**src/rtl/mult_div_unit_pkg.sv**
```systemverilog
// Shared encodings and state type for the iterative multiply/divide unit.
package mult_div_unit_pkg;

    localparam logic [2:0] MD_MULT  = 3'd0;
    localparam logic [2:0] MD_MULTU = 3'd1;
    localparam logic [2:0] MD_DIV   = 3'd2;
    localparam logic [2:0] MD_DIVU  = 3'd3;
    localparam logic [2:0] MD_MTHI  = 3'd4;
    localparam logic [2:0] MD_MTLO  = 3'd5;

    typedef enum logic [0:0] {StIdle, StRun} md_state_e;

endpackage

```
**src/rtl/md_div_core.sv**
```systemverilog
// Unsigned restoring divider datapath: one shift-subtract step per cycle.
module md_div_core #(
    parameter int unsigned WIDTH = 32
) (
    input  logic             clk_i,
    input  logic             load_i,
    input  logic             step_i,
    input  logic [WIDTH-1:0] dividend_i,
    input  logic [WIDTH-1:0] divisor_i,
    output logic [WIDTH-1:0] quo_next_o,
    output logic [WIDTH-1:0] rem_next_o
);

    logic [WIDTH-1:0] rem_q, quo_q, dvs_q;
    logic [WIDTH:0]   shifted, diff;

    // Top bit of diff is the borrow: set means the trial subtract must be undone.
    always_comb begin
        shifted = {rem_q, quo_q[WIDTH-1]};
        diff    = shifted - {1'b0, dvs_q};
        if (!diff[WIDTH]) begin
            rem_next_o = diff[WIDTH-1:0];
            quo_next_o = {quo_q[WIDTH-2:0], 1'b1};
        end else begin
            rem_next_o = shifted[WIDTH-1:0];
            quo_next_o = {quo_q[WIDTH-2:0], 1'b0};
        end
    end

    always_ff @(posedge clk_i) begin
        if (load_i) begin
            rem_q <= '0;
            quo_q <= dividend_i;
            dvs_q <= divisor_i;
        end else if (step_i) begin
            rem_q <= rem_next_o;
            quo_q <= quo_next_o;
        end
    end

endmodule

```
**src/rtl/mult_div_unit.sv**
```systemverilog
// Iterative multiply/divide unit with HI/LO result registers and flush support.
module mult_div_unit
    import mult_div_unit_pkg::*;
#(
    parameter  int unsigned WIDTH = 32,
    localparam int unsigned CNT_W = $clog2(WIDTH) + 1
) (
    input  logic             clk,
    input  logic             reset,
    input  logic             Start,
    input  logic [2:0]       MDOp,
    input  logic             Cancel,
    input  logic [WIDTH-1:0] SrcA,
    input  logic [WIDTH-1:0] SrcB,
    output logic             Busy,
    output logic             Done,
    output logic [WIDTH-1:0] HI,
    output logic [WIDTH-1:0] LO
);

    function automatic logic [WIDTH-1:0] abs_val(input logic [WIDTH-1:0] v, input logic sgn);
        return (sgn && v[WIDTH-1]) ? -v : v;
    endfunction

    md_state_e          state_q, state_d;
    logic [CNT_W-1:0]   cnt_q, cnt_d;
    logic [WIDTH-1:0]   hi_q, hi_d, lo_q, lo_d;
    logic               done_q, done_d;
    logic               is_div_q, neg_res_q, neg_rem_q;
    logic [WIDTH-1:0]   mcand_q;
    logic [2*WIDTH-1:0] prod_q, prod_d, mul_step, mul_res;
    logic [WIDTH:0]     mul_sum;
    logic [WIDTH-1:0]   a_abs, b_abs, quo_next, rem_next;
    logic               accept, op_signed, op_div, op_mul, b_zero;

    assign Busy      = (state_q == StRun);
    assign Done      = done_q;
    assign HI        = hi_q;
    assign LO        = lo_q;
    assign accept    = Start & ~Busy & ~Cancel;
    assign op_signed = (MDOp == MD_MULT) || (MDOp == MD_DIV);
    assign op_div    = (MDOp == MD_DIV) || (MDOp == MD_DIVU);
    assign op_mul    = (MDOp == MD_MULT) || (MDOp == MD_MULTU);
    assign b_zero    = (SrcB == '0);
    assign a_abs     = abs_val(SrcA, op_signed);
    assign b_abs     = abs_val(SrcB, op_signed);

    md_div_core #(
        .WIDTH(WIDTH)
    ) u_div_core (
        .clk_i      (clk),
        .load_i     (accept & op_div),
        .step_i     (Busy & is_div_q),
        .dividend_i (a_abs),
        .divisor_i  (b_abs),
        .quo_next_o (quo_next),
        .rem_next_o (rem_next)
    );

    // Multiplier sits in the low half of prod_q and is consumed LSB first.
    always_comb begin
        mul_sum  = {1'b0, prod_q[2*WIDTH-1:WIDTH]} + {1'b0, (prod_q[0] ? mcand_q : '0)};
        mul_step = {mul_sum, prod_q[WIDTH-1:1]};
        mul_res  = neg_res_q ? -mul_step : mul_step;
    end

    always_comb begin
        state_d = state_q;
        cnt_d   = cnt_q;
        hi_d    = hi_q;
        lo_d    = lo_q;
        done_d  = 1'b0;
        prod_d  = prod_q;
        unique case (state_q)
            StIdle: begin
                if (accept) begin
                    case (MDOp)
                        MD_MTHI: hi_d = SrcA;
                        MD_MTLO: lo_d = SrcA;
                        MD_MULT, MD_MULTU, MD_DIV, MD_DIVU: begin
                            state_d = StRun;
                            cnt_d   = CNT_W'(WIDTH);
                            prod_d  = {{WIDTH{1'b0}}, b_abs};
                        end
                        default: ;
                    endcase
                end
            end
            StRun: begin
                prod_d = mul_step;
                cnt_d  = cnt_q - CNT_W'(1);
                if (Cancel) begin
                    state_d = StIdle;
                    cnt_d   = '0;
                end else if (cnt_q == CNT_W'(1)) begin
                    state_d = StIdle;
                    done_d  = 1'b1;
                    if (is_div_q) begin
                        lo_d = neg_res_q ? -quo_next : quo_next;
                        hi_d = neg_rem_q ? -rem_next : rem_next;
                    end else begin
                        {hi_d, lo_d} = mul_res;
                    end
                end
            end
            default: state_d = StIdle;
        endcase
    end

    always_ff @(posedge clk) begin
        if (reset) begin
            state_q   <= StIdle;
            cnt_q     <= '0;
            hi_q      <= '0;
            lo_q      <= '0;
            done_q    <= 1'b0;
            is_div_q  <= 1'b0;
            neg_res_q <= 1'b0;
            neg_rem_q <= 1'b0;
            mcand_q   <= '0;
            prod_q    <= '0;
        end else begin
            state_q <= state_d;
            cnt_q   <= cnt_d;
            hi_q    <= hi_d;
            lo_q    <= lo_d;
            done_q  <= done_d;
            prod_q  <= prod_d;
            if (accept && (op_div || op_mul)) begin
                is_div_q  <= op_div;
                // Divide-by-zero keeps the raw all-ones quotient unnegated.
                neg_res_q <= op_signed & (SrcA[WIDTH-1] ^ SrcB[WIDTH-1]) & ~(op_div & b_zero);
                neg_rem_q <= op_signed & SrcA[WIDTH-1];
                mcand_q   <= a_abs;
            end
        end
    end

endmodule

```
**config.mk**
```make
export PLATFORM = asap7
export DESIGN_NAME = mult_div_unit
export DESIGN_NICKNAME = d
export VERILOG_FILES = /design/src/rtl/mult_div_unit_pkg.sv /design/src/rtl/md_div_core.sv /design/src/rtl/mult_div_unit.sv
export SDC_FILE = /design/constraint.sdc
export NUM_CORES = 1
export LEC_CHECK = 0
export ABC_CLOCK_PERIOD_IN_PS = 1440
export BUFFER_PORTS_ARGS = -buffer_cell BUFx2_ASAP7_75t_R
export CORE_UTILIZATION = 55
export CORNER = WC
export CTS_BUF_LIST = BUFx2_ASAP7_75t_R BUFx4_ASAP7_75t_R BUFx8_ASAP7_75t_R
export DETAILED_ROUTE_END_ITERATION = 8
export PLACE_DENSITY_LB_ADDON = 0.12
export SLEW_MARGIN = 40
export SYNTH_ARGS = -nofsm -noshare
export SYNTH_HDL_FRONTEND = slang
export SYNTH_HIERARCHICAL = 1
export SYNTH_MINIMUM_KEEP_SIZE = 0
export SYNTH_SLANG_ARGS = --single-unit
```
**constraint.sdc**
```tcl
# times in ps, capacitances in fF
create_clock -name clk -period 1440 [get_ports clk]
set_input_delay 360 -clock clk [delete_from_list [all_inputs] [get_ports clk]]
set_output_delay 360 -clock clk [all_outputs]
set_load 1 [all_outputs]
```
# After elaboration in Yosys (flattened, before gate mapping)
# Cells that the tools add are included.
# W data, S select, Z words.
[word_totals] input_bits=71 register_bits=267
[op_classes] n_addsub=8 eq_ne=12 bitwise=12 n_reduce_logical=15 n_mux=35
[ops] cell="$mux W32" count=18
[ops] cell="$mux W64" count=3
[ops] cell="$neg A32 Y32" count=4
[ops] cell="$pmux W32 S2" count=2
[ops] cell="$pmux W64 S2" count=1
[ops] cell="$neg A64 Y64" count=1
[ops] cell="$add A32 B32 Y33" count=1
[ops] cell="$sub A33 B32 Y33" count=1
[ops] cell="$logic_not A32 Y1" count=1
[ops] cell="$mux W6" count=3
[ops] cell="$pmux W6 S2" count=1
[ops] cell="$and A1 B1 Y1" count=8
[ops] cell="$ne A2 B1 Y1 const B" count=4
[ops] cell="$reduce_and A4 Y1" count=2
[ops] cell="$eq A3 B2 Y1 const B" count=2
[ops] cell="$eq A3 B3 Y1 const B" count=2
[ops] cell="$eq A6 B1 Y1 const B" count=1
[ops] cell="$mux W1" count=6
[ops] cell="$sub A6 B1 Y6 const B" count=1
[ops] cell="$logic_or A1 B1 Y1" count=4
[ops] cell="$ne A2 B2 Y1 const B" count=2
[ops] cell="$reduce_or A4 Y1" count=1
[ops] cell="$eq A3 B1 Y1 const B" count=1
[ops] cell="$logic_and A1 B1 Y1" count=3
[ops] cell="other kinds (7)" count=9

# Depth between registers and ports, before layout
# Gate-level depths: netlist of run 1.
[logic_depth] depth_word=8 ltp_mapped=27 mapped_depth_nobuf=24

# Cells and area by module
# Netlist of run 1, hierarchy kept.
[by_module_without_submodules] mod="mult_div_unit" cells_per_inst=2279 area_per_inst_um2=264.744 n_inst=1 seq_area_each_um2=49.864
[by_module_without_submodules] mod="md_div_core" cells_per_inst=938 area_per_inst_um2=112.470 n_inst=1 seq_area_each_um2=27.994

# Least setup slack after synthesis of run 1
# OpenSTA, ideal clock, no wires.
[synth_timing] path_type="register to register" start="register u_div_core.dvs_q[0]" end="register hi_q[30] (netlist: HI[30])" required_time_ps=1412.4 setup_ps=27.6 period_less_slack_ps=1242.2 arrival_time_ps=1214.7 path_buffers=3 setup_slack_ps=197.8 stages_incl_launch_ff=28 cell_sequence="DFFHQNx1 INVx1 AND2x2 FAx1 MAJx2 OA211x2 NOR2x1 OAI21x1 OA211x2 AOI211x1 INVx4 BUFx4f NAND2x1 XNOR2x2 OR5x1 OA31x2 OR5x1 BUFx2 NOR3x1 OA21x2 OA21x2 OA21x2 XOR2x2 AND2x2 AO21x1 AOI221x1 AO32x1 BUFx2"
[synth_between] elab_chain_cells=8
[synth_rtl] element="start, declared" line="md_div_core.sv:14" source="logic [WIDTH-1:0] rem_q, quo_q, dvs_q;"
[synth_rtl] element="start signal, assigned" line="md_div_core.sv:34" source="dvs_q <= divisor_i;"
[synth_rtl] element="$sub A33 B32 Y33" line="md_div_core.sv:20" source="diff = shifted - {1'b0, dvs_q};"
[synth_rtl] element="$mux W32" line="md_div_core.sv:21" source="if (!diff[WIDTH]) begin"
[synth_rtl] element="via rem_next[3]" line="mult_div_unit.sv:33" source="logic [WIDTH-1:0] a_abs, b_abs, quo_next, rem_next;"
[synth_rtl] element="$neg A32 Y32" line="mult_div_unit.sv:100" source="hi_d = neg_rem_q ? -rem_next : rem_next;"
[synth_rtl] element="$mux W32" line="mult_div_unit.sv:100"
[synth_rtl] element="$mux W32" line="mult_div_unit.sv:98" source="if (is_div_q) begin"
[synth_rtl] element="$mux W32" line="mult_div_unit.sv:95" source="end else if (cnt_q == CNT_W'(1)) begin"
[synth_rtl] element="$mux W32" line="mult_div_unit.sv:92" source="if (Cancel) begin"
[synth_rtl] element="$pmux W32 S2" line="mult_div_unit.sv:74" source="unique case (state_q)"
[synth_rtl] element="end signal, assigned" line="mult_div_unit.sv:125" source="hi_q <= hi_d;"
[synth_rtl] element="end, declared" line="mult_div_unit.sv:27" source="logic [WIDTH-1:0] hi_q, hi_d, lo_q, lo_d;"
# The timed path passes the listed nets, and every way through them passes these cells. The select of a mux whose other input is x is not followed.
# A chain may end at the register's enable or synchronous reset.

# Final worst setup path of run 1
[layout_timing] start="register u_div_core.dvs_q[0]" end="register hi_q[31] (netlist: HI[31])"
# The elaborated chain is that of the path after synthesis.

==> run metrics, run 1 <==
Setup crit end kind flip-flop; period utilization 90.4%; I/O pin count 137; Die Wd 28.2 um; worst min path class reg2reg; XOR/XNOR share of the synthesized area 12.8%; adder-cell share of the synthesized area 1.01%; worst-path fanout max 15; share of post-route cells with drive strength above 1 41.3%; Async SR Flop Fraction 0%; Syn Inst Count 3217; RSZ-0062 raised after global routing false; ys flop type DFFHQNx1; Peak Freq 768 MHz; Worst-Skew Late Latency ~130 ps; clk slew on worst S/H paths around 22 ps; global router's overall resource usage between 10% and 20%; first-pass GRT wire length approximately 15000 um; initial core utilization 55.7%; commonest cells in the netlist BUFx2 (306), DFFHQNx1 (267), INVx1 (252), AO21x1 (246), NAND2x1 (236); WS Path Type reg2reg; Fill cells 3699; dominant cell by count in the synthesized netlist BUFx2; Clock Root Buffer BUFx8; cells along the critical path INVx1, AND2x2, FAx1, MAJx2, OA211x2, NOR2x1, OAI21x1, OA211x2, AOI211x1, INVx4, NAND2x1, XNOR2x2, OR5x1, OA31x2, OR5x1, NOR3x1, OA21x2, OA21x2, OA21x2, XNOR2x2, AO221x1, OR3x1, AO221x1; total wire length 10200 um; clock tree sinks 267; critical path's slowest cell OR5x1; Setup-failing EPs final 0; CP top delay family compound AO/OA/AOI/OAI gates; DR WL/cell 3.01 um; Synth Warn # 33; total gr overflow 0; DRT iter0 DRCs between 800 and 900; peak supply drop slightly above 0.0006 V; via count 29900; Synth cell types 52; Final Skew 11.6 ps; Simple-Gate Fraction of Synth Area 27.5%; CP Launch Type flip-flop; TritonCTS clock tree done; Final Wtd Congestion 0.629; CTS Buf Count 39; max_slew headroom around two fifths; Lkg Pwr 5530 nW; Critical path buffers and inverters 2; Final Hold Vio Count 0; Post-Syn Nets 3290; largest family of logic cells by synthesized area compound AO/OA/AOI/OAI gates; vias per cell 8.79; CP max stage delay between 90 and 100 ps; measured slew at the worst slew-check pin 194 ps; share of the synthesized area in the top cell type 20.6%; # resized after CTS 0; Compound-Gate Fraction of Synth Area 28.7%; Final #Nets 3206; DP Area roughly 380 sq um; port bufs 136; Die Height between 20 and 30 um; DP HPWL 7920 um; final hold slack roughly 86 ps; DIE AREA 795 sq um; num rows 96; crit-path most repeated cell OA21x2; post-route cell area just under 400 sq um; CP arrival 1415 ps; sequential element share of the synthesized area 20.6%; max cap viols 0; number of global-route vias before repair 25800; Power per Cell Area 1520 mW/mm^2; router iterations before antenna repair 5; Slew Viols, Final 0; CTS Buffer Depth 3; Synth area leader DFFHQNx1; outcome completed; fin crit period 1301 ps; CTS HTree Levels 2; n_diodes 0; Synth area leaders DFFHQNx1 (21%), XNOR2x2 (8.8%), BUFx2 (5.9%), AO21x1 (5.7%), NAND2x1 (5.5%); area delta synth->final 3.53%; # Post-CTS Setup Buffers 0; Final Power just under 0.0006 W; Synth Cell Area 377 sq um; Antenna Nets Post-Route 0; pin count of the biggest net entering global routing 84; # hold bufs at CTS 0; Final TNS setup 0 ps; Mean Syn Cell Area 0.117 sq um; synthesized flop and latch total ~270; core area 677 sq um; critical path data required time 1554 ps; DRC Markers 0
==> final cells by class <==
class                      count  area [sq um]  area share, %
inverter                     256          11.5           2.94
clock buffer                  62          9.62           2.46
timing repair buffer         195          19.6           5.02
clock inverter                 9         0.642          0.164
sequential                   267          78.0           20.0
multi-input combinational   2374           264           67.6
tap                          241          7.03           1.80
==> where the power goes <==
| group | switching (W) | total [W] | internal (W) |
|---|---|---|---|
| registers | 0.0000188 | 0.000216 | 0.000196 |
| clock network | 0.0000712 | 0.000171 | 0.0000995 |
| logic | 0.000100 | 0.000209 | 0.000104 |
| total | 0.000190 | 0.000595 | 0.000400 |
==> flip-flops by register name, summed over array words and instances, names as in the netlist <==
signal            cells
prod_q               64
HI                   32
LO                   32
mcand_q              32
u_div_core/dvs_q     32
u_div_core/quo_q     32
u_div_core/rem_q     32
cnt_q                 6
Busy                  1
Done                  1
is_div_q              1
neg_rem_q             1
neg_res_q             1
==> cells by family (layout without fill, tap and decap cells) <==
group,count (synthesis),in the layout
AND/OR/NAND/NOR,1128,1128
buffers and inverters,576,522
flip-flops,267,267
XOR/XNOR,301,301
AO/OA/AOI/OAI,917,917
adder cells (fa/ha/maj),28,28
==> placed cells by master (no fill, tap or decap), drive strengths merged, types with 144 or more instances in the layout <==
cell type	synthesis	final
AND2	211	211
AO21	247	247
BUF	320	257
DFFHQN	267	267
INV	256	265
NAND2	236	236
NOR2	157	157
OA21	169	169
OA211	166	166
OR3	144	144
XNOR2	214	214
==> per-layer routing <==
layer  vias up  wire length, um  track usage (%)
M5           4              291             2.93
M2       16600             3920             36.5
M4         196             1220             4.29
M1       11000                -                -
M6           0                4                0
M3        2085             4790             29.0
M7           -                0                0
==> per-stage QoR <==
step,util (%),instances,setup slack (ps)
4_1_cts,57.1,3388,151
6_report,57.6,3404,139
3_3_place_gp,55.1,3302,179
2_1_floorplan,-,3217,198
3_5_place_dp,55.6,3317,161
5_1_grt,57.6,3404,102
==> final timing paths <==
check / start / to / slack (ps) / depth (start not counted)
worst min-delay path: LO[19]$_SDFFE_PP0P_ / LO[19]$_SDFFE_PP0P_ / 86 / 1
worst max-delay path: u_div_core/dvs_q[0]$_DFFE_PP_ / HI[31]$_SDFFE_PP0P_ / 139 / 23
worst max register to register: u_div_core/dvs_q[0]$_DFFE_PP_ / HI[31]$_SDFFE_PP0P_ / 139 / 23
worst min register to register: LO[19]$_SDFFE_PP0P_ / LO[19]$_SDFFE_PP0P_ / 86 / 1
No activity file was read; power rests on OpenSTA's default activity.
==> run 2, diff against run 1 <==
--- a/config.mk
+++ b/config.mk
@@ -15,6 +15,4 @@
 export SLEW_MARGIN = 40
 export SYNTH_ARGS = -nofsm -noshare
 export SYNTH_HDL_FRONTEND = slang
-export SYNTH_HIERARCHICAL = 1
-export SYNTH_MINIMUM_KEEP_SIZE = 0
 export SYNTH_SLANG_ARGS = --single-unit
==> run 2 against run 1 <==
Against the previous run: hold slack improved by 3.2 ps; total power decreased by 2.8%; synthesized cell count down 7.6%; combinational power shrank 8%; maximum frequency is 5.6% higher; clock power fell by 7%; non-clock buffer count grew 6; sequential cell count unchanged; cell count fell by 5.7%; worst setup slack gained 69 ps; critical endpoint is now HI[23]$_SDFFE_PP0P_; largest cell class unchanged.
==> run metrics, run 2 <==
Fill cells about 3500; synthesized flop and latch total 267; # hold bufs at CTS 0; vias per cell 8.84; total wire length ~9800 um; Lkg Pwr 5310 nW; outcome completed; footprint of the multi-input gates roughly 250 sq um; critical path data required time about 1500 ps; via count 28400; fin crit period 1232 ps; Final #Nets 3019; Synth Cell Area 358 sq um; GRT M2 Usage 34.0%; Worst-Skew Late Latency 123 ps; num rows 94; Synth area leaders DFFHQNx1 (22%), XNOR2x2 (9.4%), OA21x2 (5.7%), AO21x1 (5.5%), AND2x2 (5.4%); Cell Count, Final, Fillers Out ~3200; share of the synthesized area in the top cell type a little over a fifth; Comb power frac 33.2%; Die Height about 28 um; commonest cells in the netlist DFFHQNx1 (267), BUFx2 (261), AO21x1 (225), AND2x2 (219), XNOR2x2 (209); Place WS 107 ps; worst-path fanout max 18; CTS Buf Count 37; # placed instances approximately 3100; CP arrival 1331 ps; Flop pwr share 39.4%; I/O pin count 137; Clock Root Buffer BUFx8; most common cell after layout, fill and taps aside DFFHQNx1; switching power 0.000189 W; most frequent cells in the layout DFFHQNx1 (261), AO21x1 (223), AND2x2 (219), XNOR2x2 (209), OA21x2 (199); number of global-route vias before repair 24800; Setup-failing EPs final 0; DRC Markers 0; clk slew on worst S/H paths 22 ps; M4 Usage GRT 3.17%; RSZ-0062 raised after global routing false; pin count of the biggest net entering global routing 83; Synth cell types 45; Final Wtd Congestion 0.643; GR Util M3 31.8%; n_diodes 0; share of post-route cells with drive strength above 1 43.3%; switching portion of total power 32.6%; DP HPWL approximately 7600 um; Antenna Nets Post-Route 0; GRT busiest layer M2; dominant cell by count in the synthesized netlist DFFHQNx1; total gr overflow 0; peak supply drop 0.000584 V; global router's overall resource usage around 15%; final setup margin between 200 and 250 ps; CP Launch Type flip-flop; worst min path class reg2reg; router iterations before antenna repair 4; Top reg by flops prod_q; DRT iter0 DRCs approximately 650; period utilization roughly 86%; Clk pwr share between 20% and 30%; Slew Viols, Final 0; max cap viols 0; TritonCTS clock tree done; Final TNS setup 0 ps; first-pass GRT wire length 14400 um; Setup crit end kind flip-flop; Pint roughly 0.00039 W; Final Skew 9.47 ps; Peak Freq 811 MHz; Syn Inst Count 2973; Die Wd around 28 um; Post-Syn Nets 3046; Synth area leader DFFHQNx1; Power per Cell Area about 1500 mW/mm^2; area delta synth->final 4.84%; Final Hold Vio Count 0; Synth Warn # 1; measured slew at the worst slew-check pin 188 ps; core area between 600 and 700 sq um; clock tree sinks 267; max_slew headroom 41.4%; Largest register FFs 64; port bufs 136; # Post-CTS Setup Buffers 0; CTS HTree Levels 2; CTS Buffer Depth 3; sequential element share of the synthesized area 21.7%; initial core utilization a little under three fifths; final hold slack 89.2 ps; WS Path Type reg2reg; DR WL/cell 3.07 um; Mean Syn Cell Area 0.120 sq um; DIE AREA 757 sq um; # resized after CTS 0; FF/Latch Area 78.0 sq um; Async SR Flop Fraction 0%; ys flop type DFFHQNx1
run 2: logic make-up (layout without fill, tap and decap cells):
family          Yosys count  in the layout  synth area share [%]
compound gates          937            937                  30.9
xor+xnor                279            279                  12.5
fa+ha+maj                33             33                  1.25
buf+inv                 458            458                  7.82
flops                   267            267                  21.7
simple gates            999            999                  25.8
run 2: final timing paths:
check / from / end / slack [ps] / cells after the start
worst min register to register: HI[12]$_SDFFE_PP0P_ / HI[12]$_SDFFE_PP0P_ / 89 / 1
worst max-delay path: u_div_core.quo_q[31]$_DFFE_PP_ / HI[23]$_SDFFE_PP0P_ / 208 / 16
worst max register to register: u_div_core.quo_q[31]$_DFFE_PP_ / HI[23]$_SDFFE_PP0P_ / 208 / 16
worst min-delay path: HI[12]$_SDFFE_PP0P_ / HI[12]$_SDFFE_PP0P_ / 89 / 1
run 2: metrics by stage:
stage	cell area [sq um]	util, %	power (W)
finish	375	58.0	0.000579
global route	375	58.0	0.000594
detailed placement	362	55.9	0.000420
floorplan	358	-	0.000392
CTS	371	57.4	0.000574
global placement	358	55.3	0.000417
run 2: power groups by stage:
stage          clock network [W]  registers, W  logic (W)
2_1_floorplan                  0      0.000222   0.000170
3_3_place_gp                   0      0.000233   0.000184
3_5_place_dp                   0      0.000233   0.000187
4_1_cts                 0.000159      0.000228   0.000188
5_1_grt                 0.000166      0.000229   0.000199
6_report                0.000159      0.000228   0.000192
run 2: cell type report:
cell class,count,area share (%)
tap,236,1.83
multi-input combinational,2248,67.2
clock inverter,9,0.237
timing repair buffer,201,5.40
clock buffer,57,2.30
sequential,267,20.8
inverter,191,2.26
run 2: critical path, cell delays in order (launching register included):
cell and delay (ps):
DFFHQNx1 121, AND2x2 62, FAx1 50, MAJx2 54, MAJx2 41, AO21x1 51, AO21x1 80, AOI211x1 57
BUFx2 76, XNOR2x2 103, AO221x1 90, AND5x1 94, AND5x1 123, AOI211x1 54, OA21x2 47, OR5x1 67
AOI221x1 23
run 2: routing by layer:
metal / vias up / wire, um
M1: 10500 / -
M6: 2 / 2
M5: 4 / 374
M3: 1849 / 4960
M7: - / 8
M2: 15800 / 3570
M4: 255 / 936
